[src/rtl/multi_port_mem_ctrl.sv]
// Multi-port byte-serial memory controller: round-robin grant, one 1/2/4-byte transfer in flight.
// Optional MPMC_IO_STALL_EN: hold IO-window (addr[17:16]==2'b11) store bytes while io_buffer_full is high.
module multi_port_mem_ctrl #(
    parameter int unsigned NUM_PORTS  = 2,
    parameter int unsigned FLUSH_MASK = 1
) (
    input  logic                    clk_in,
    input  logic                    rst_in,
    input  logic                    rdy_in,
    input  logic                    flush_in,
    input  logic                    io_buffer_full,
    input  logic [7:0]              mem_din,
    output logic [7:0]              mem_dout,
    output logic [31:0]             mem_a,
    output logic                    mem_wr,
    input  logic [NUM_PORTS-1:0]    req_valid_in,
    input  logic [NUM_PORTS-1:0]    req_wr_in,
    input  logic [32*NUM_PORTS-1:0] req_addr_in,
    input  logic [3*NUM_PORTS-1:0]  req_len_in,
    input  logic [32*NUM_PORTS-1:0] req_wdata_in,
    output logic [NUM_PORTS-1:0]    resp_valid_out,
    output logic [31:0]             resp_rdata_out
);
    localparam int unsigned PW    = (NUM_PORTS > 1) ? $clog2(NUM_PORTS) : 1;
    localparam logic [7:0]  FMASK = 8'(FLUSH_MASK);

    typedef enum logic [1:0] {IDLE, READ, WRITE} state_e;

    state_e               state_q, state_d;
    logic [PW-1:0]        port_q, port_d, rr_q, rr_d;
    logic [31:0]          addr_q, addr_d, wdata_q, wdata_d;
    logic [31:0]          buf_q, buf_d, rdata_q, rdata_d, mem_a_q, mem_a_d;
    logic [1:0]           lenm1_q, lenm1_d, idx_q, idx_d, rx_idx_q, rx_idx_d;
    logic                 act_q, act_d, rx_vld_q, rx_vld_d, last_q, last_d;
    logic                 mem_wr_q, mem_wr_d;
    logic [7:0]           mem_dout_q, mem_dout_d;
    logic [NUM_PORTS-1:0] resp_q, resp_d;
    logic [1:0]           idx_nx_c;
    logic                 io_stall_c, got_last_c, grant_found;
    int                   cand, gi;

`ifdef MPMC_IO_STALL_EN
    assign io_stall_c = (state_q == WRITE) && io_buffer_full && (mem_a_q[17:16] == 2'b11);
`else
    logic unused_io_full;
    assign unused_io_full = io_buffer_full;
    assign io_stall_c     = 1'b0;
`endif

    assign idx_nx_c   = idx_q + 2'd1;
    assign got_last_c = last_q || (rx_vld_q && (rx_idx_q == lenm1_q));

    // Next-state, grant arbitration and byte sequencing
    always_comb begin
        state_d    = state_q;
        port_d     = port_q;
        rr_d       = rr_q;
        addr_d     = addr_q;
        wdata_d    = wdata_q;
        lenm1_d    = lenm1_q;
        idx_d      = idx_q;
        act_d      = act_q;
        buf_d      = buf_q;
        last_d     = last_q;
        rdata_d    = rdata_q;
        resp_d     = resp_q;
        mem_a_d    = mem_a_q;
        mem_dout_d = mem_dout_q;
        mem_wr_d   = mem_wr_q;
        grant_found = 1'b0;
        cand       = 0;
        gi         = 0;

        // Read byte lands one cycle after its address; recapture while frozen is harmless
        rx_vld_d = (state_q == READ) && act_q;
        rx_idx_d = idx_q;
        if (rx_vld_q) begin
            buf_d[{rx_idx_q, 3'b000} +: 8] = mem_din;
        end
        if (state_q == READ) begin
            last_d = got_last_c;
        end

        if (rdy_in) begin
            resp_d  = '0;
            rdata_d = '0;
            case (state_q)
                IDLE: begin
                    mem_a_d    = '0;
                    mem_dout_d = '0;
                    mem_wr_d   = 1'b0;
                    for (int off = 1; off <= int'(NUM_PORTS); off++) begin
                        cand = (int'(rr_q) + off) % int'(NUM_PORTS);
                        if (!grant_found && req_valid_in[cand] && !(flush_in && FMASK[cand])) begin
                            grant_found = 1'b1;
                            gi          = cand;
                        end
                    end
                    if (grant_found) begin
                        port_d  = PW'(gi);
                        rr_d    = PW'(gi);
                        addr_d  = req_addr_in[32*gi +: 32];
                        wdata_d = req_wdata_in[32*gi +: 32];
                        mem_a_d = req_addr_in[32*gi +: 32];
                        idx_d   = 2'd0;
                        last_d  = 1'b0;
                        case (req_len_in[3*gi +: 3])
                            3'd1:    lenm1_d = 2'd0;
                            3'd2:    lenm1_d = 2'd1;
                            default: lenm1_d = 2'd3;
                        endcase
                        if (req_wr_in[gi]) begin
                            state_d    = WRITE;
                            mem_wr_d   = 1'b1;
                            mem_dout_d = req_wdata_in[32*gi +: 8];
                        end else begin
                            state_d = READ;
                            act_d   = 1'b1;
                            buf_d   = '0;
                        end
                    end
                end
                READ: begin
                    if (flush_in && FMASK[port_q]) begin
                        state_d = IDLE;
                        act_d   = 1'b0;
                        mem_a_d = '0;
                    end else if (act_q) begin
                        if (idx_q == lenm1_q) begin
                            act_d   = 1'b0;
                            mem_a_d = '0;
                        end else begin
                            idx_d   = idx_nx_c;
                            mem_a_d = addr_q + 32'(idx_nx_c);
                        end
                    end else if (got_last_c) begin
                        state_d         = IDLE;
                        resp_d[port_q]  = 1'b1;
                        rdata_d         = buf_d;
                    end
                end
                WRITE: begin
                    if (!io_stall_c) begin
                        if (idx_q == lenm1_q) begin
                            state_d        = IDLE;
                            resp_d[port_q] = 1'b1;
                            mem_a_d        = '0;
                            mem_dout_d     = '0;
                            mem_wr_d       = 1'b0;
                        end else begin
                            idx_d      = idx_nx_c;
                            mem_a_d    = addr_q + 32'(idx_nx_c);
                            mem_dout_d = wdata_q[{idx_nx_c, 3'b000} +: 8];
                        end
                    end
                end
                default: state_d = IDLE;
            endcase
        end
    end

    always_ff @(posedge clk_in or negedge rst_in) begin
        if (!rst_in) begin
            state_q    <= IDLE;
            port_q     <= '0;
            rr_q       <= PW'(NUM_PORTS - 1);
            addr_q     <= '0;
            wdata_q    <= '0;
            lenm1_q    <= '0;
            idx_q      <= '0;
            act_q      <= 1'b0;
            rx_vld_q   <= 1'b0;
            rx_idx_q   <= '0;
            last_q     <= 1'b0;
            buf_q      <= '0;
            rdata_q    <= '0;
            resp_q     <= '0;
            mem_a_q    <= '0;
            mem_dout_q <= '0;
            mem_wr_q   <= 1'b0;
        end else begin
            state_q    <= state_d;
            port_q     <= port_d;
            rr_q       <= rr_d;
            addr_q     <= addr_d;
            wdata_q    <= wdata_d;
            lenm1_q    <= lenm1_d;
            idx_q      <= idx_d;
            act_q      <= act_d;
            rx_vld_q   <= rx_vld_d;
            rx_idx_q   <= rx_idx_d;
            last_q     <= last_d;
            buf_q      <= buf_d;
            rdata_q    <= rdata_d;
            resp_q     <= resp_d;
            mem_a_q    <= mem_a_d;
            mem_dout_q <= mem_dout_d;
            mem_wr_q   <= mem_wr_d;
        end
    end

    // Strobes are masked at once by a freeze or IO stall, then re-issued on resume
    assign mem_a          = mem_a_q;
    assign mem_dout       = mem_dout_q;
    assign mem_wr         = mem_wr_q & rdy_in & ~io_stall_c;
    assign resp_valid_out = resp_q & {NUM_PORTS{rdy_in}};
    assign resp_rdata_out = rdata_q;

endmodule

[config.mk]
export PLATFORM = ihp-sg13g2
export DESIGN_NAME = multi_port_mem_ctrl
export DESIGN_NICKNAME = d
export VERILOG_FILES = /design/src/rtl/multi_port_mem_ctrl.sv
export SDC_FILE = /design/constraint.sdc
export NUM_CORES = 1
export LEC_CHECK = 0
export BUFFER_PORTS_ARGS = -buffer_cell sg13g2_buf_2
export CAP_MARGIN = 20
export CORE_ASPECT_RATIO = 2
export CORE_MARGIN = 25
export CORE_UTILIZATION = 35
export DETAILED_ROUTE_END_ITERATION = 16
export HOLD_SLACK_MARGIN = 0.05
export PLACE_DENSITY_LB_ADDON = 0.3
export SLEW_MARGIN = 30
export SYNTH_ARGS = -nofsm -noshare
export SYNTH_HDL_FRONTEND = slang
export SYNTH_SLANG_ARGS = --single-unit
[constraint.sdc]
create_clock -name clk_in -period 3.2 [get_ports clk_in]
set_input_delay 0.48 -clock clk_in [delete_from_list [all_inputs] [get_ports clk_in]]
set_output_delay 0.48 -clock clk_in [all_outputs]
set_load 0.01 [all_outputs]
[ihp-sg13g2_excerpts/config.mk]
# Excerpt of ihp-sg13g2/config.mk
# A value set with ?= is a default, which the design's own settings replace.
export DONT_USE_CELLS += \
sg13g2_lgcp_1 \
sg13g2_sighold \
sg13g2_slgcp_1 \
sg13g2_dfrbp_2
export MIN_ROUTING_LAYER    ?= Metal2
export MAX_ROUTING_LAYER    ?= Metal5
[ihp-sg13g2_excerpts/tech.lef]
# Excerpt of ihp-sg13g2/lef/sg13g2_tech.lef
LAYER Metal2
  TYPE ROUTING ;
  DIRECTION VERTICAL ;
  PITCH 0.48 ;
  WIDTH 0.20 ;
END Metal2
LAYER Metal3
  TYPE ROUTING ;
  DIRECTION HORIZONTAL ;
  PITCH 0.42 ;
  WIDTH 0.20 ;
END Metal3
LAYER Metal4
  TYPE ROUTING ;
  DIRECTION VERTICAL ;
  PITCH 0.48 ;
  WIDTH 0.20 ;
END Metal4
LAYER Metal5
  TYPE ROUTING ;
  DIRECTION HORIZONTAL ;
  PITCH 0.42 ;
  WIDTH 0.20 ;
END Metal5
# Excerpt of ihp-sg13g2/lef/sg13g2_stdcell.lef
SITE CoreSite
  CLASS CORE ;
  SIZE 0.48 BY 3.78 ;
END CoreSite
[ihp-sg13g2_excerpts/setRC.tcl]
# Excerpt of ihp-sg13g2/setRC.tcl
# kohm/um and pF/um, for estimates until the routed wires are extracted.
set_layer_rc -layer Metal2 -resistance 2.53519E-03 -capacitance 1.69121E-04
set_layer_rc -layer Metal3 -resistance 1.54329E-03 -capacitance 1.82832E-04
set_layer_rc -layer Metal4 -resistance 6.31424E-04 -capacitance 1.66454E-04
set_layer_rc -layer Metal5 -resistance 6.84051E-04 -capacitance 8.57431E-05
set_wire_rc -signal -resistance 2.07259E-03 -capacitance 1.73072E-04
set_wire_rc -clock -resistance 2.48603E-03 -capacitance 1.44812E-04
[ihp-sg13g2_excerpts/cells.lib]
/* Parts of the Liberty data used for synthesis and timing (excerpt, values as in the source). It
   holds, for a selection of cell families, the type with the most total area after synthesis (run
   1). It also covers part of the worst setup path after layout (run 1). Some of that path's arcs
   have their delay table, in full. Further tables are examples, with their first few index points
   only. Other cells, attributes and tables are omitted. */
/* ihp-sg13g2/lib/sg13g2_stdcell_typ_1p20V_25C.lib */
library (sg13g2_stdcell_typ_1p20V_25C) {
  delay_model : table_lookup;
  capacitive_load_unit (1,pf);
  leakage_power_unit : "1pW";
  time_unit : "1ns";
  voltage_unit : "1V";
  input_threshold_pct_fall : 50;
  input_threshold_pct_rise : 50;
  nom_temperature : 25;
  nom_voltage : 1.2;
  output_threshold_pct_fall : 50;
  output_threshold_pct_rise : 50;
  slew_lower_threshold_pct_fall : 20;
  slew_lower_threshold_pct_rise : 20;
  slew_upper_threshold_pct_fall : 80;
  slew_upper_threshold_pct_rise : 80;
  operating_conditions (sg13g2_stdcell_typ_1p20V_25C) {
    process : 1;
    temperature : 25;
    voltage : 1.2;
  }
  lu_table_template (TIMING_DELAY_7x7ds1) {
    variable_1 : input_net_transition;
    variable_2 : total_output_net_capacitance;
  }
  power_lut_template (passive_POWER_7x1ds1) {
    variable_1 : input_transition_time;
  }
  cell (sg13g2_a22oi_1) {
    area : 10.8486;
    cell_leakage_power : 138.865;
    pin (Y) {
      direction : "output";
      function : "!((A1*A2)+(B1*B2))";
    }
    pin (A1) {
      direction : "input";
      capacitance : 0.00310361;
      rise_capacitance : 0.00308057;
      fall_capacitance : 0.00312665;
    }
    pin (A2) {
      direction : "input";
      capacitance : 0.00309569;
      rise_capacitance : 0.00314706;
      fall_capacitance : 0.00304433;
    }
    pin (B1) {
      direction : "input";
      capacitance : 0.00303787;
      rise_capacitance : 0.00317505;
      fall_capacitance : 0.0029007;
    }
    pin (B2) {
      direction : "input";
      capacitance : 0.00301539;
      rise_capacitance : 0.00307879;
      fall_capacitance : 0.002952;
    }
  }
  cell (sg13g2_buf_2) {
    area : 9.072;
    pin (X) {
      direction : "output";
      function : "A";
      timing () {
        related_pin : "A";
        timing_sense : positive_unate;
        timing_type : combinational;
        cell_rise (TIMING_DELAY_7x7ds1) {
          index_1 ("0.0186, 0.0966, 0.174, 0.3294, 0.6408, 1.263, 2.5074");
          index_2 ("0.001, 0.0468, 0.078, 0.1296, 0.216, 0.36, 0.6");
          values ( \
            "0.0560683, 0.126202, 0.169967, 0.241918, 0.362315, 0.562233, 0.895548", \
            "0.0935084, 0.164723, 0.20844, 0.280341, 0.400506, 0.601202, 0.934418", \
            "0.117733, 0.190429, 0.234213, 0.306203, 0.42641, 0.626761, 0.960431", \
            "0.152792, 0.229717, 0.272788, 0.344359, 0.46425, 0.664215, 0.997503", \
            "0.200937, 0.287749, 0.330368, 0.401223, 0.520785, 0.719891, 1.05289", \
            "0.26609, 0.368462, 0.411913, 0.48229, 0.601108, 0.800279, 1.13212", \
            "0.354724, 0.48041, 0.528316, 0.600564, 0.719995, 0.917843, 1.24889" \
          );
        }
      }
    }
    pin (A) {
      direction : "input";
      capacitance : 0.00261926;
      rise_capacitance : 0.002663;
      fall_capacitance : 0.00257552;
    }
  }
  cell (sg13g2_dfrbpq_1) {
    area : 48.9888;
    cell_leakage_power : 510.516;
    pin (Q) {
      direction : "output";
      function : "IQ";
    }
    pin (CLK) {
      direction : "input";
      capacitance : 0.00276968;
      rise_capacitance : 0.00296935;
      fall_capacitance : 0.00253673;
      internal_power () {
        rise_power (passive_POWER_7x1ds1) {
          index_1 ("0.0186, 0.0966, 0.174");
          values ( \
            "0.0110468, 0.0106605, 0.0106869" \
          );
        }
      }
    }
    pin (D) {
      direction : "input";
      capacitance : 0.00141962;
      rise_capacitance : 0.00140953;
      fall_capacitance : 0.00142972;
    }
    pin (RESET_B) {
      direction : "input";
      capacitance : 0.00508666;
      rise_capacitance : 0.00509659;
      fall_capacitance : 0.00507838;
    }
    ff (IQ,IQN) {
      clear : "RESET_B'";
      clocked_on : "CLK";
      next_state : "D";
    }
  }
  cell (sg13g2_mux2_1) {
    area : 18.144;
    cell_leakage_power : 246.339;
    pin (X) {
      direction : "output";
      function : "(!S*A0)+(S*A1)";
    }
    pin (A0) {
      direction : "input";
      capacitance : 0.00278055;
      rise_capacitance : 0.00282301;
      fall_capacitance : 0.00273808;
    }
    pin (A1) {
      direction : "input";
      capacitance : 0.00288461;
      rise_capacitance : 0.0029269;
      fall_capacitance : 0.00284232;
    }
    pin (S) {
      direction : "input";
      capacitance : 0.00505031;
      rise_capacitance : 0.00509659;
      fall_capacitance : 0.00500403;
    }
  }
  cell (sg13g2_nand2_1) {
    area : 7.2576;
    cell_leakage_power : 81.2456;
    pin (Y) {
      direction : "output";
      function : "!(A*B)";
    }
    pin (A) {
      direction : "input";
      capacitance : 0.00288593;
      rise_capacitance : 0.00292764;
      fall_capacitance : 0.00284422;
    }
    pin (B) {
      direction : "input";
      capacitance : 0.00297812;
      rise_capacitance : 0.00309603;
      fall_capacitance : 0.0028602;
    }
  }
  cell (sg13g2_nor2_1) {
    area : 7.2576;
    pin (Y) {
      direction : "output";
      function : "!(A+B)";
      timing () {
        related_pin : "B";
        timing_sense : negative_unate;
        timing_type : combinational;
        cell_rise (TIMING_DELAY_7x7ds1) {
          index_1 ("0.0186, 0.0966, 0.174, 0.3294, 0.6408, 1.263, 2.5074");
          index_2 ("0.001, 0.0234, 0.039, 0.0648, 0.108, 0.18, 0.3");
          values ( \
            "0.0354437, 0.167884, 0.257977, 0.406183, 0.654438, 1.06774, 1.75696", \
            "0.0583183, 0.203188, 0.293381, 0.442158, 0.690831, 1.10461, 1.79402", \
            "0.0706742, 0.236449, 0.327929, 0.476635, 0.725244, 1.14, 1.82824", \
            "0.0875366, 0.294866, 0.395804, 0.54924, 0.798443, 1.21217, 1.90141", \
            "0.110238, 0.382659, 0.507416, 0.682432, 0.944948, 1.36212, 2.05097", \
            "0.139966, 0.503209, 0.664244, 0.885028, 1.19355, 1.64636, 2.34522", \
            "0.178398, 0.659607, 0.878351, 1.16965, 1.5666, 2.11326, 2.89652" \
          );
        }
      }
    }
    pin (A) {
      direction : "input";
      capacitance : 0.00304068;
      rise_capacitance : 0.00301218;
      fall_capacitance : 0.00306918;
    }
    pin (B) {
      direction : "input";
      capacitance : 0.00291906;
      rise_capacitance : 0.00299277;
      fall_capacitance : 0.00284534;
    }
  }
  cell (sg13g2_o21ai_1) {
    area : 9.072;
    cell_leakage_power : 126.64;
    pin (Y) {
      direction : "output";
      function : "!((A1+A2)*B1)";
    }
    pin (A1) {
      direction : "input";
      capacitance : 0.00337155;
      rise_capacitance : 0.00346418;
      fall_capacitance : 0.00327892;
    }
    pin (A2) {
      direction : "input";
      capacitance : 0.0033406;
      rise_capacitance : 0.00352754;
      fall_capacitance : 0.00315366;
    }
    pin (B1) {
      direction : "input";
      capacitance : 0.00320963;
      rise_capacitance : 0.00329962;
      fall_capacitance : 0.00311964;
    }
  }
}
Yosys cells after proc, flatten, opt, wreduce, memory -nomap -nowiden
Cells that the tools add are included.
{"block": "op_classes", "mul": 1, "addsub": 5, "n_lt_le_gt_ge": 8, "n_eq_ne": 14, "n_reduce_logical": 24, "n_mux": 80, "bitwise_logic": 4, "shift": 7}
{"cell": "two-way mux 32 bit", "n": 17}
{"cell": "variable part select 64 x 32 -> 32 bit", "n": 2}
{"cell": "case mux 32 bit (3 select lines)", "n": 1}
{"cell": "variable part select 64 x 32 -> 8 bit", "n": 1}
{"cell": "two-way mux 1 bit", "n": 34}
{"cell": "adder 32 x 2 -> 32 bit", "n": 1}
{"cell": "bitwise mux 32 bit", "n": 1}
{"cell": "less-than comparator 32 x 3 -> 1 bit (second input constant)", "n": 1}
{"cell": "multiplier 3 x 32 -> 32 bit (first input constant)", "n": 1}
{"cell": "variable shift 8 x 7 -> 32 bit (first input constant)", "n": 1}
{"cell": "variable part select 32 x 6 -> 8 bit", "n": 1}
{"cell": "variable part select 6 x 32 -> 3 bit", "n": 1}
{"cell": "variable part select 8 x 7 -> 32 bit", "n": 1}
{"cell": "two-way mux 2 bit", "n": 14}
{"cell": "two-way mux 8 bit", "n": 3}
{"cell": "case mux 8 bit (2 select lines)", "n": 1}
{"cell": "case mux 2 bit (3 select lines)", "n": 2}
{"cell": "less-than comparator 2 x 5 -> 1 bit (second input constant)", "n": 2}
{"cell": "inequality test 2 bit (second input constant)", "n": 5}
{"cell": "AND reduction 5 bit", "n": 2}
{"cell": "logical AND 1 bit", "n": 9}
{"cell": "inequality test 3 x 2 -> 1 bit (second input constant)", "n": 3}
{"cell": "AND reduction 3 bit", "n": 3}
{"cell": "case mux 2 bit (2 select lines)", "n": 2}
{"cell": "other kinds (25)", "n": 34}
{"block": "totals", "elab_cells": 160, "output_inout_bits": 75, "register_bits": 184, "in_bits": 151}

Longest topological paths before layout
Gate-level depths: netlist (run 1).
{"block": "logic_depth", "word_depth": 24, "mapped_depth": 10, "depth_no_buf": 5}

Least setup slack after synthesis (run 1)
OpenSTA, ideal clock, no wires.
{"block": "synth_path", "path_type": "input to output", "from": "input rdy_in", "to": "output resp_valid_out[0]", "t_arrival_ps": 1006, "path_stages": 4, "path_buffers": 3, "required_time_ps": 2720, "setup_slack_ps": 1714, "path_cell_list": "buf_2 buf_1 buf_1 and2_1"}
{"block": "synth_between", "elab_chain_len": 1}
{"element": "from (decl)", "line_no": "9", "source": "input logic rdy_in,"}
{"element": "AND 2 bit", "line_no": "206", "source": "assign resp_valid_out = resp_q & {NUM_PORTS{rdy_in}};"}
{"element": "to (decl)", "line_no": "21", "source": "output logic [NUM_PORTS-1:0] resp_valid_out,"}
Every way passes these cells.

Worst setup path in the final report (run 1)
{"block": "layout_path", "from": "register state_q[1]", "to": "register addr_q[11]"}
{"block": "layout_between", "elab_chain_len": 2}
{"element": "from (decl)", "line_no": "29", "source": "state_e state_q, state_d;"}
{"element": "from (signal assigned)", "line_no": "182", "source": "state_q <= state_d;"}
{"element": "zero test 2 bit", "line_no": "87", "source": "case (state_q)"}
{"element": "AND reduction 3 bit (no line)"}
{"element": "to (signal assigned)", "line_no": "185", "source": "addr_q <= addr_d;"}
{"element": "to (decl)", "line_no": "31", "source": "logic [31:0] addr_q, addr_d, wdata_q, wdata_d;"}
Every way passes these cells.
A chain may end at the register's enable or synchronous reset.

Cells and area after synthesis (run 1), for the excerpt's cell types
{"cell_type": "dfrbpq_1", "n": 184, "total_area_um2": 9013.9}
{"cell_type": "mux2_1", "n": 109, "total_area_um2": 1977.7}
{"cell_type": "o21ai_1", "n": 103, "total_area_um2": 934.4}
{"cell_type": "a22oi_1", "n": 65, "total_area_um2": 705.2}
{"cell_type": "nand2_1", "n": 91, "total_area_um2": 660.4}
{"cell_type": "buf_2", "n": 24, "total_area_um2": 217.7}
{"cell_type": "nor2_1", "n": 12, "total_area_um2": 87.1}
{"cell_type": "other types (27)", "n": 302, "total_area_um2": 3295.0}
{"cell_type": "all cells", "n": 890, "total_area_um2": 16891.4}

Cell delays on the worst setup path of the routed design (run 1)
Loads are pin plus wire capacitance. Wire resistance can move a delay away from a plain table lookup.
{"block": "layout_path_start", "path_type": "register to register", "launch_clk_at_ns": 0.2869}
{"cell_type": "dfrbpq_1", "arc": "CLK -> Q", "edge_in_out": "rise -> fall", "wire_delay_in_ns": 0.0000, "in_slew_ns": 0.0218, "load_pF": 0.0098, "cell_delay_ns": 0.1774}
{"cell_type": "buf_1", "arc": "A -> X", "edge_in_out": "fall -> fall", "wire_delay_in_ns": 0.0001, "in_slew_ns": 0.0388, "load_pF": 0.0309, "cell_delay_ns": 0.1331}
{"cell_type": "nor2_2", "arc": "B -> Y", "edge_in_out": "fall -> rise", "wire_delay_in_ns": 0.0006, "in_slew_ns": 0.1015, "load_pF": 0.0256, "cell_delay_ns": 0.1415}
{"cell_type": "nand2_1", "arc": "B -> Y", "edge_in_out": "rise -> fall", "wire_delay_in_ns": 0.0002, "in_slew_ns": 0.1259, "load_pF": 0.0580, "cell_delay_ns": 0.3193}
{"cell_type": "nor2_1", "arc": "B -> Y", "edge_in_out": "fall -> rise", "wire_delay_in_ns": 0.0015, "in_slew_ns": 0.3325, "load_pF": 0.0248, "cell_delay_ns": 0.3046}
{"cell_type": "buf_2", "arc": "A -> X", "edge_in_out": "rise -> rise", "wire_delay_in_ns": 0.0004, "in_slew_ns": 0.2588, "load_pF": 0.0396, "cell_delay_ns": 0.1994}
{"cell_type": "buf_1", "arc": "A -> X", "edge_in_out": "rise -> rise", "wire_delay_in_ns": 0.0011, "in_slew_ns": 0.0941, "load_pF": 0.0446, "cell_delay_ns": 0.2066}
{"cell_type": "buf_1", "arc": "A -> X", "edge_in_out": "rise -> rise", "wire_delay_in_ns": 0.0012, "in_slew_ns": 0.1866, "load_pF": 0.0406, "cell_delay_ns": 0.2212}
{"cell_type": "mux2_1", "arc": "S -> X", "edge_in_out": "rise -> fall", "wire_delay_in_ns": 0.0005, "in_slew_ns": 0.1712, "load_pF": 0.0020, "cell_delay_ns": 0.1953}
{"block": "layout_capture", "t_arrival_ns": 2.1909, "required_time_ns": 3.3734, "setup_slack_ns": 1.1824}

==> impl_metrics.toml, run 1 <==
[logic_synthesis]
synth_top_area_cell = "dfrbpq_1"
avgSynthCellArea_um2 = 19.0
synthesis.area_um2 = 16900
syn_inst = 890
synth.distinct_cells = 34
yosys_warnings = 1
yosys-top-cells-area = "dfrbpq_1, mux2_1, o21ai_1"
ys_seq_elements = 184
syn_nets = 1041
netlist.area_leader.share = 0.534
ys_seq_area_frac = 0.534

[power]
irDropWorstVdd_mv = 4.12
powerDensity_nw_per_um2 = 454
p_leak_nw = 1780

[layout]
drive_above_1_share = 0.234
final_area_um2 = 21300
nNetsFinal = 1348
final_cell_mix = "buf_2, dfrbpq_1, mux2_1"
area_growth_pct = 25.9
final_common_cell = "buf_2"
num-fill-cells = 2764
num_antenna_cells = 0
final_cells = 1203

[job]
maxCapViolCount = 0

[clocking]
clk_pin_slew_worst_paths_ps = 20
clk_path_buf_depth = 3
cts_tree = "done"
cts_resized = 0
cts_setup_buffers = 0
root_buffer = "buf_16"
holdBufCountCts = 0
htree_levels = 5
numCtsBuffers = 49
worstSkewPairLatency_ps = 290
cts.sinks = 184

[sta]
rsz0062_at_grt = "no"
finalCritPeriodShare = 0.630
fin_skew_ps = 6.46
fin_hold_ws_ps = 281
slew_headroom = 0.667
worst_pin_slew_ps = 835
finalHoldViolations = 0
drv_slew = 0
fin_setup_tns_ps = 0
setup_violations = 0
fin_crit_ps = 2020
postLayoutSetupSlackWorst_ps = 1180
timing.fmax_ghz = 0.496
drv_fanout = 1

[floorplanning]
design.core.area_um2 = 47300
start_util = 0.357
ios = 226
dieArea_um2 = 74100
die_w_um = 205
num_rows = 81
tap_cells = 0
die_height_um = 361

[critical_path]
worstPathRequired_ps = 3370
critPathLaunchType = "flip-flop"
cp.arrival_ps = 2190
path_max_fanout = 8
end_kind = "flip-flop"
critPathKind = "flip-flop to flip-flop"

[outcome]
violations = "max-fanout violations"
status = "finished with violations"

[global_routing]
track_usage = 0.0714
grt_pass1_wl_mm = 59.2
grt_max_degree = 17
grt_pass1_vias = 7982
overflow = 0
antenna_found_initial = 0

[routing]
vias = 7465
drc_errors = 0
drt-wirelength-per-cell_um = 32.9
vias_per_cell = 6.21
dr.pass1.iters = 6
maxUsedRoutingLayer = "Metal4"
metal3_length_mm = 17.9
totalWireLength_mm = 39.6
ant_nets = 0
wl_metal4_mm = 1.02
drt_iter0_drc = 351
wl_metal2_mm = 20.7

[placement]
io_buffers = 224
dpl_worst_slack_ps = 891
placed_area_um2 = 19000
dp.cells = 1146
dpl.hpwl_mm = 32.0
gp_congestion = 0.554

[hold_path]
hold_path.class = "flip-flop to flip-flop"
==> cells by family (layout without fill, tap and decap cells) <==
group	after synthesis	count (layout)	share of synthesized area
and+or+nand+nor	249	249	0.133
xor gates and xnor gates	35	35	0.0301
DFF	184	184	0.534
AOI/OAI and AO/OA	194	194	0.113
buffers and inverters	110	423	0.0537
muxes	118	118	0.136
==> cell usage after synthesis, drive strengths merged <==
master and count:
a21o 6, nand4 33, and3 7, or4 3, or2 2, xnor2 9
nand3b 2, nand2b 4, nor3 7, a21oi 17, nor2b 6, nand3 23
a22oi 65, nand2 91, dfrbpq 184, nor4 3, xor2 26, and4 7
a221oi 3, o21ai 103, mux2 110, nor2 14, mux4 8, inv 34
and2 47, buf 76
==> layout make-up <==
type	count	area (um^2)	area share
timing repair buffer	332	2820	0.133
inverter	34	187	0.00879
multi-input combinational	596	6970	0.328
clock inverter	8	43.5	0.00205
clock buffer	49	2220	0.105
sequential	184	9010	0.424
==> flip-flops by register name, summed over array words and instances (netlist names) <==
register / cells
port_q: 1
rx_idx_q: 2
resp_q: 2
buf_q: 32
last_q: 1
mem_a: 32
wdata_q: 32
act_q: 1
addr_q: 32
mem_dout: 8
lenm1_q: 2
resp_rdata_out: 32
mem_wr_q: 1
idx_q: 2
rr_q: 1
rx_vld_q: 1
state_q: 2
==> report_power, final <==
group	switching (W)	total, W	internal (W)
sequential	0.000353	0.00460	0.00424
combinational	0.00101	0.00197	0.000959
clock	0.000855	0.00308	0.00222
total	0.00222	0.00965	0.00743
==> metal layers <==
metal | GRT usage | up-vias
Metal5 | 0 | -
Metal4 | 0.000642 | 0
Metal3 | 0.114 | 111
Metal2 | 0.177 | 3415
Metal1 | - | 3939
==> per-stage QoR <==
stage | power [W] | utilization
after floorplan | 0.00595 | -
after global placement | 0.00656 | 0.401
after detailed placement | 0.00660 | 0.401
after CTS | 0.00971 | 0.449
after global routing | 0.0101 | 0.449
final | 0.00965 | 0.449
==> path summary, 6_finish.rpt <==
check | start | endpoint | slack [ps] | cells past startpoint
max in group asynchronous | rst_in | wdata_q[5] | 1970 | 4
hold reg to reg | mem_a[1] | mem_a[1] | 280 | 2
hold / removal | mem_a[1] | mem_a[1] | 280 | 2
setup / recovery | state_q[1] | addr_q[11] | 1180 | 8
min in group asynchronous | rst_in | addr_q[27] | 460 | 1
setup reg to reg | state_q[1] | addr_q[11] | 1180 | 8
==> critical path: stages (launching register included) <==
cell	delay (ps)
dfrbpq_1	180
buf_1	130
nor2_2	140
nand2_1	320
nor2_1	300
buf_2	200
buf_1	210
buf_1	220
mux2_1	200
Note: power is estimated with default switching activity, not from simulation.
==> run 2: changes to the inputs <==
Settings changed: ABC_AREA from default to 1.
Clock period 3.2 ns to 1.7 ns, I/O delays scaled along.
==> impl_metrics.toml, run 2 <==
[floorplanning]
dieArea_um2 = 73100
tap_cells = 0
ios = 226
die_height_um = 358
num_rows = 81
start_util = 0.353
die_w_um = 204
design.core.area_um2 = 47000

[layout]
final_common_cell = "buf_2"
num_antenna_cells = 0
multiInputGateArea_um2 = 6390
final_cell_mix = "buf_2, dfrbpq_1, inv_1"
area_growth_pct = 33.3
seq_area_um2 = 9020
nNetsFinal = 1623
final_cells = 1478
num-fill-cells = 2825
final_area_um2 = 22200
drive_above_1_share = 0.240

[critical_path]
crit_top_cell = "nor3_2"
max_stage_delay_ps = 180
cp.arrival_ps = 2340
worstPathRequired_ps = 1870
critPathLaunchType = "flip-flop"
path_max_fanout = 4
critPathKind = "flip-flop to flip-flop"
crit_slowest_cell = "dfrbpq_2"
path_buf_inv = 1
crit_chain = "xnor2_1 > nor2_2 > a21oi_2 > nor3_2 > nand4_1 > nor3_2 > nand4_1 > nor3_2 > nand4_1 > nor3_2 > nand4_1 > buf_4 > nor3_2 > nand2_2 > nand2_2 > nand3_1 > a21oi_1"
cp_top_family = "simple AND/OR/NAND/NOR gates"
end_kind = "flip-flop"

[sta]
finalCritPeriodShare = 1.28
setup_violations = 17
fin_crit_ps = 2170
drv_fanout = 1
rsz0062_at_grt = "yes"
postLayoutSetupSlackWorst_ps = -474
finalHoldViolations = 0
fin_skew_ps = 8.02
slew_headroom = 0.841
worst_pin_slew_ps = 398
drv_slew = 0
timing.fmax_ghz = 0.460

[routing]
ant_nets = 0
vias = 8440
vias_per_cell = 5.71
drt_iter0_drc = 443
totalWireLength_mm = 41.2
dr.pass1.iters = 5
drt-wirelength-per-cell_um = 27.8
drc_errors = 0

[global_routing]
grt_pass1_wl_mm = 62.5
metal3_usage = 0.116
grt_max_degree = 17
track_usage = 0.0761
overflow = 0
grtUsagemetal4 = 0
busiest_layer = "Metal2"
use_metal2 = 0.197
grt_pass1_vias = 8868
antenna_found_initial = 0

[clocking]
clk_path_buf_depth = 3
worstSkewPairLatency_ps = 290
cts_tree = "done"
cts.sinks = 184
clk_pin_slew_worst_paths_ps = 20
numCtsBuffers = 49
htree_levels = 5
root_buffer = "buf_16"

[placement]
gp_congestion = 0.554
dpl_worst_slack_ps = -538
dpl.hpwl_mm = 33.7
io_buffers = 224
dp.cells = 1408
placed_area_um2 = 19600

[logic_synthesis]
yosys-top-cells-area = "dfrbpq_1, nand2_1, a21oi_1"
synthFlopType = "dfrbpq_1"
synth.most_common_cell = "dfrbpq_1"
netlist.area_leader.share = 0.542
syn_inst = 1074
synth_top_area_cell = "dfrbpq_1"
yosys_warnings = 1
syn_nets = 1225
ys_seq_elements = 184
ys_seq_area_frac = 0.542
synthesis.area_um2 = 16600
avgSynthCellArea_um2 = 15.5
synth.distinct_cells = 31
synth_commonest_cells = "dfrbpq_1, nand2_1, inv_1"

[job]
maxCapViolCount = 0

[outcome]
violations = "max-fanout violations, negative setup slack"
status = "finished with violations"

[hold_path]
hold_path.class = "input port to flip-flop"

[power]
irDropWorstVdd_mv = 17.3
powerDensity_nw_per_um2 = 839
p_leak_nw = 1700
[run 2: worst reg2reg max path: stages, from the launching register on]
cell	delay, ps
dfrbpq_2	180
xnor2_1	140
nor2_2	90
a21oi_2	50
nor3_2	100
nand4_1	160
nor3_2	110
nand4_1	150
nor3_2	120
nand4_1	160
nor3_2	110
nand4_1	120
buf_4	120
nor3_2	160
nand2_2	100
nand2_2	30
nand3_1	70
a21oi_1	70
[run 2: report_power, final]
group	switching, W	internal, W	total (W)
combinational	0.00244	0.00173	0.00417
clock	0.00160	0.00419	0.00579
sequential	0.000529	0.00810	0.00863
[run 2: layer usage]
layer | routed length, um | share of wire
Metal5 | 0 | 0
Metal4 | 1300 | 0.031
Metal3 | 17700 | 0.43
Metal2 | 22200 | 0.54
[run 2: path summary, 6_finish.rpt]
kind / start / end / slack [ps] / depth (start not counted)
worst min register to register: resp_rdata_out[14] / resp_rdata_out[14] / 290 / 2
worst min-delay path: req_wdata_in[10] / wdata_q[10] / 140 / 3
min in group asynchronous: rst_in / buf_q[30] / 260 / 1
max in group asynchronous: rst_in / state_q[1] / 960 / 4
worst max-delay path: idx_q[0] / mem_a[31] / -470 / 17
worst max register to register: idx_q[0] / mem_a[31] / -470 / 17
[run 2: cells by family (layout without fill, tap and decap cells)]
kind of cell / count (synthesis) / after routing / synth area share
XOR/XNOR: 4 / 4 / 0.00349
buffers and inverters: 203 / 607 / 0.0770
AO/OA/AOI/OAI: 252 / 252 / 0.149
flip-flops: 184 / 184 / 0.542
multiplexers: 31 / 31 / 0.0338
AND/OR/NAND/NOR: 400 / 400 / 0.194
[run 2: per-stage QoR]
stage               TNS [ps]  hold WS (ps)  utilization  power (W)
finish                 -5520           142        0.471     0.0186
global route           -9340           104        0.471     0.0195
CTS                    -7430           102        0.470     0.0187
detailed placement     -5540           283        0.418     0.0129
global placement       -4780           282        0.418     0.0128
floorplan              -5330           212            -     0.0110
[run 2: area by class of cell]
class | instances | area share
clock inverter | 8 | 0.00196
inverter | 143 | 0.0362
clock buffer | 49 | 0.100
multi-input combinational | 687 | 0.288
sequential | 184 | 0.407
timing repair buffer | 407 | 0.166
[run 2: repair_timing]
| action | CTS | global route |
|---|---|---|
| resized for setup | 6 | 30 |
| setup buffers | 32 | 8 |
| hold buffers | 0 | 0 |
| pin swaps | 4 | 14 |
| gates cloned | 0 | 0 |
| endpoints found under the setup margin | 17 | 42 |
==> run 3: changes to the inputs <==
Settings changed: ABC_AREA 1 to default.
==> impl_metrics.toml, run 3 (same netlist as run 1, synthesis figures left out) <==
[power]
p_leak_nw = 1760
powerDensity_nw_per_um2 = 845
irDropWorstVdd_mv = 6.90

[layout]
nNetsFinal = 1380
area_growth_pct = 28.3
num_antenna_cells = 0
num-fill-cells = 2784
drive_above_1_share = 0.247
multiInputGateArea_um2 = 6970
seq_area_um2 = 9010
finish.utilization = 0.458
final_cells = 1235
final_common_cell = "buf_2"
final_cell_mix = "buf_2, dfrbpq_1, buf_1"

[hold_path]
hold_depth = 3
hold_path.class = "input port to flip-flop"

[sta]
setup_violations = 0
timing.fmax_ghz = 0.660
finalHoldViolations = 0
fin_hold_ws_ps = 165
slew_headroom = 0.801
drv_fanout = 1
finalCritPeriodShare = 0.891
fin_crit_ps = 1520
drv_slew = 0
fin_setup_tns_ps = 0
postLayoutSetupSlackWorst_ps = 185
rsz0062_at_grt = "no"
fin_skew_ps = 12.1
worst_pin_slew_ps = 500

[placement]
dp.cells = 1178
gp_congestion = 0.543
io_buffers = 224
dpl_worst_slack_ps = 149
dpl.hpwl_mm = 33.2

[critical_path]
critPathLaunchType = "flip-flop"
path_buf_inv = 2
crit_chain = "nor2b_1 > a21o_1 > nand3_1 > buf_4 > buf_1 > o21ai_1"
path_max_fanout = 8
worstPathRequired_ps = 1860
cp.arrival_ps = 1670
cp_top_family = "simple AND/OR/NAND/NOR gates"
cp.depth = 6
max_stage_delay_ps = 270
worst-r2r-cell-count = 6
crit_slowest_cell = "dfrbpq_1"
critPathKind = "flip-flop to flip-flop"
end_kind = "flip-flop"

[routing]
drc_errors = 0
dr.pass1.iters = 4
drt-wirelength-per-cell_um = 33.1
vias = 7528
ant_nets = 0
vias_per_cell = 6.10
drt_iter0_drc = 371
totalWireLength_mm = 40.9

[clocking]
clk_pin_slew_worst_paths_ps = 20
clk_path_buf_depth = 3
htree_levels = 5
holdBufCountCts = 0
worstSkewPairLatency_ps = 300
numCtsBuffers = 49
cts_tree = "done"
cts.sinks = 184
root_buffer = "buf_16"
cts_resized = 0
cts_setup_buffers = 0

[floorplanning]
design.core.area_um2 = 47300
die_height_um = 361
die_w_um = 205
ios = 226
tap_cells = 0
num_rows = 81
start_util = 0.357
dieArea_um2 = 74100

[global_routing]
overflow = 0
grt_pass1_wl_mm = 60.2
antenna_found_initial = 0
grt_pass1_vias = 7992
grt_max_degree = 17
track_usage = 0.0733

[outcome]
violations = "max-fanout violations"
status = "finished with violations"

[job]
maxCapViolCount = 0
[run 3: cell types whose count changed in the layout (fill, tap and decap cells not counted), moves of 28 or more]
cell / before / now
mux2_1: 31 / 109
and2_1: 2 / 47
nand2_1: 135 / 91
o21ai_1: 70 / 103
nand4_1: 5 / 33
nor3_1: 38 / 6
a21oi_1: 104 / 17
inv_1: 146 / 41
nor2_1: 104 / 12
nand3_1: 59 / 23
[run 3: tightest hold or removal path: stages]
cell     delay [ps]
buf_2            60
a22oi_1          60
o21ai_1          60
[run 3: routing by layer]
| layer | routed length [um] | vias up | global-route usage |
|---|---|---|---|
| Metal4 | 848 | 2 | 0 |
| Metal2 | 22100 | 3411 | 0.184 |
| Metal3 | 17900 | 107 | 0.116 |
| Metal5 | 7 | - | 0 |
| Metal1 | - | 4008 | - |
[run 3: power breakdown]
| part | total [W] | internal [W] | switching [W] |
|---|---|---|---|
| combinational | 0.00383 | 0.00190 | 0.00192 |
| sequential | 0.00867 | 0.00799 | 0.000680 |
| clock | 0.00580 | 0.00419 | 0.00162 |
| total | 0.0183 | 0.0141 | 0.00422 |
[run 3: final timing paths]
path	from	to	slack, ps
setup / recovery	state_q[0]	mem_a[26]	180
setup reg to reg	state_q[0]	mem_a[26]	180
max in group asynchronous	rst_in	mem_a[22]	900
min in group asynchronous	rst_in	addr_q[10]	340
hold / removal	req_wdata_in[22]	wdata_q[22]	160
hold reg to reg	wdata_q[9]	wdata_q[9]	280
[run 3: per-stage QoR]
stage | total power, W | area [um^2]
finish | 0.0183 | 21700
global route | 0.0191 | 21700
CTS | 0.0184 | 21700
detailed placement | 0.0126 | 19400
global placement | 0.0125 | 19400
floorplan | 0.0112 | 16900
[run 3: cell type report]
class | instances | share of cell area
clock inverter | 8 | 0.00201
inverter | 34 | 0.00862
timing repair buffer | 364 | 0.149
sequential | 184 | 0.416
clock buffer | 49 | 0.103
multi-input combinational | 596 | 0.322
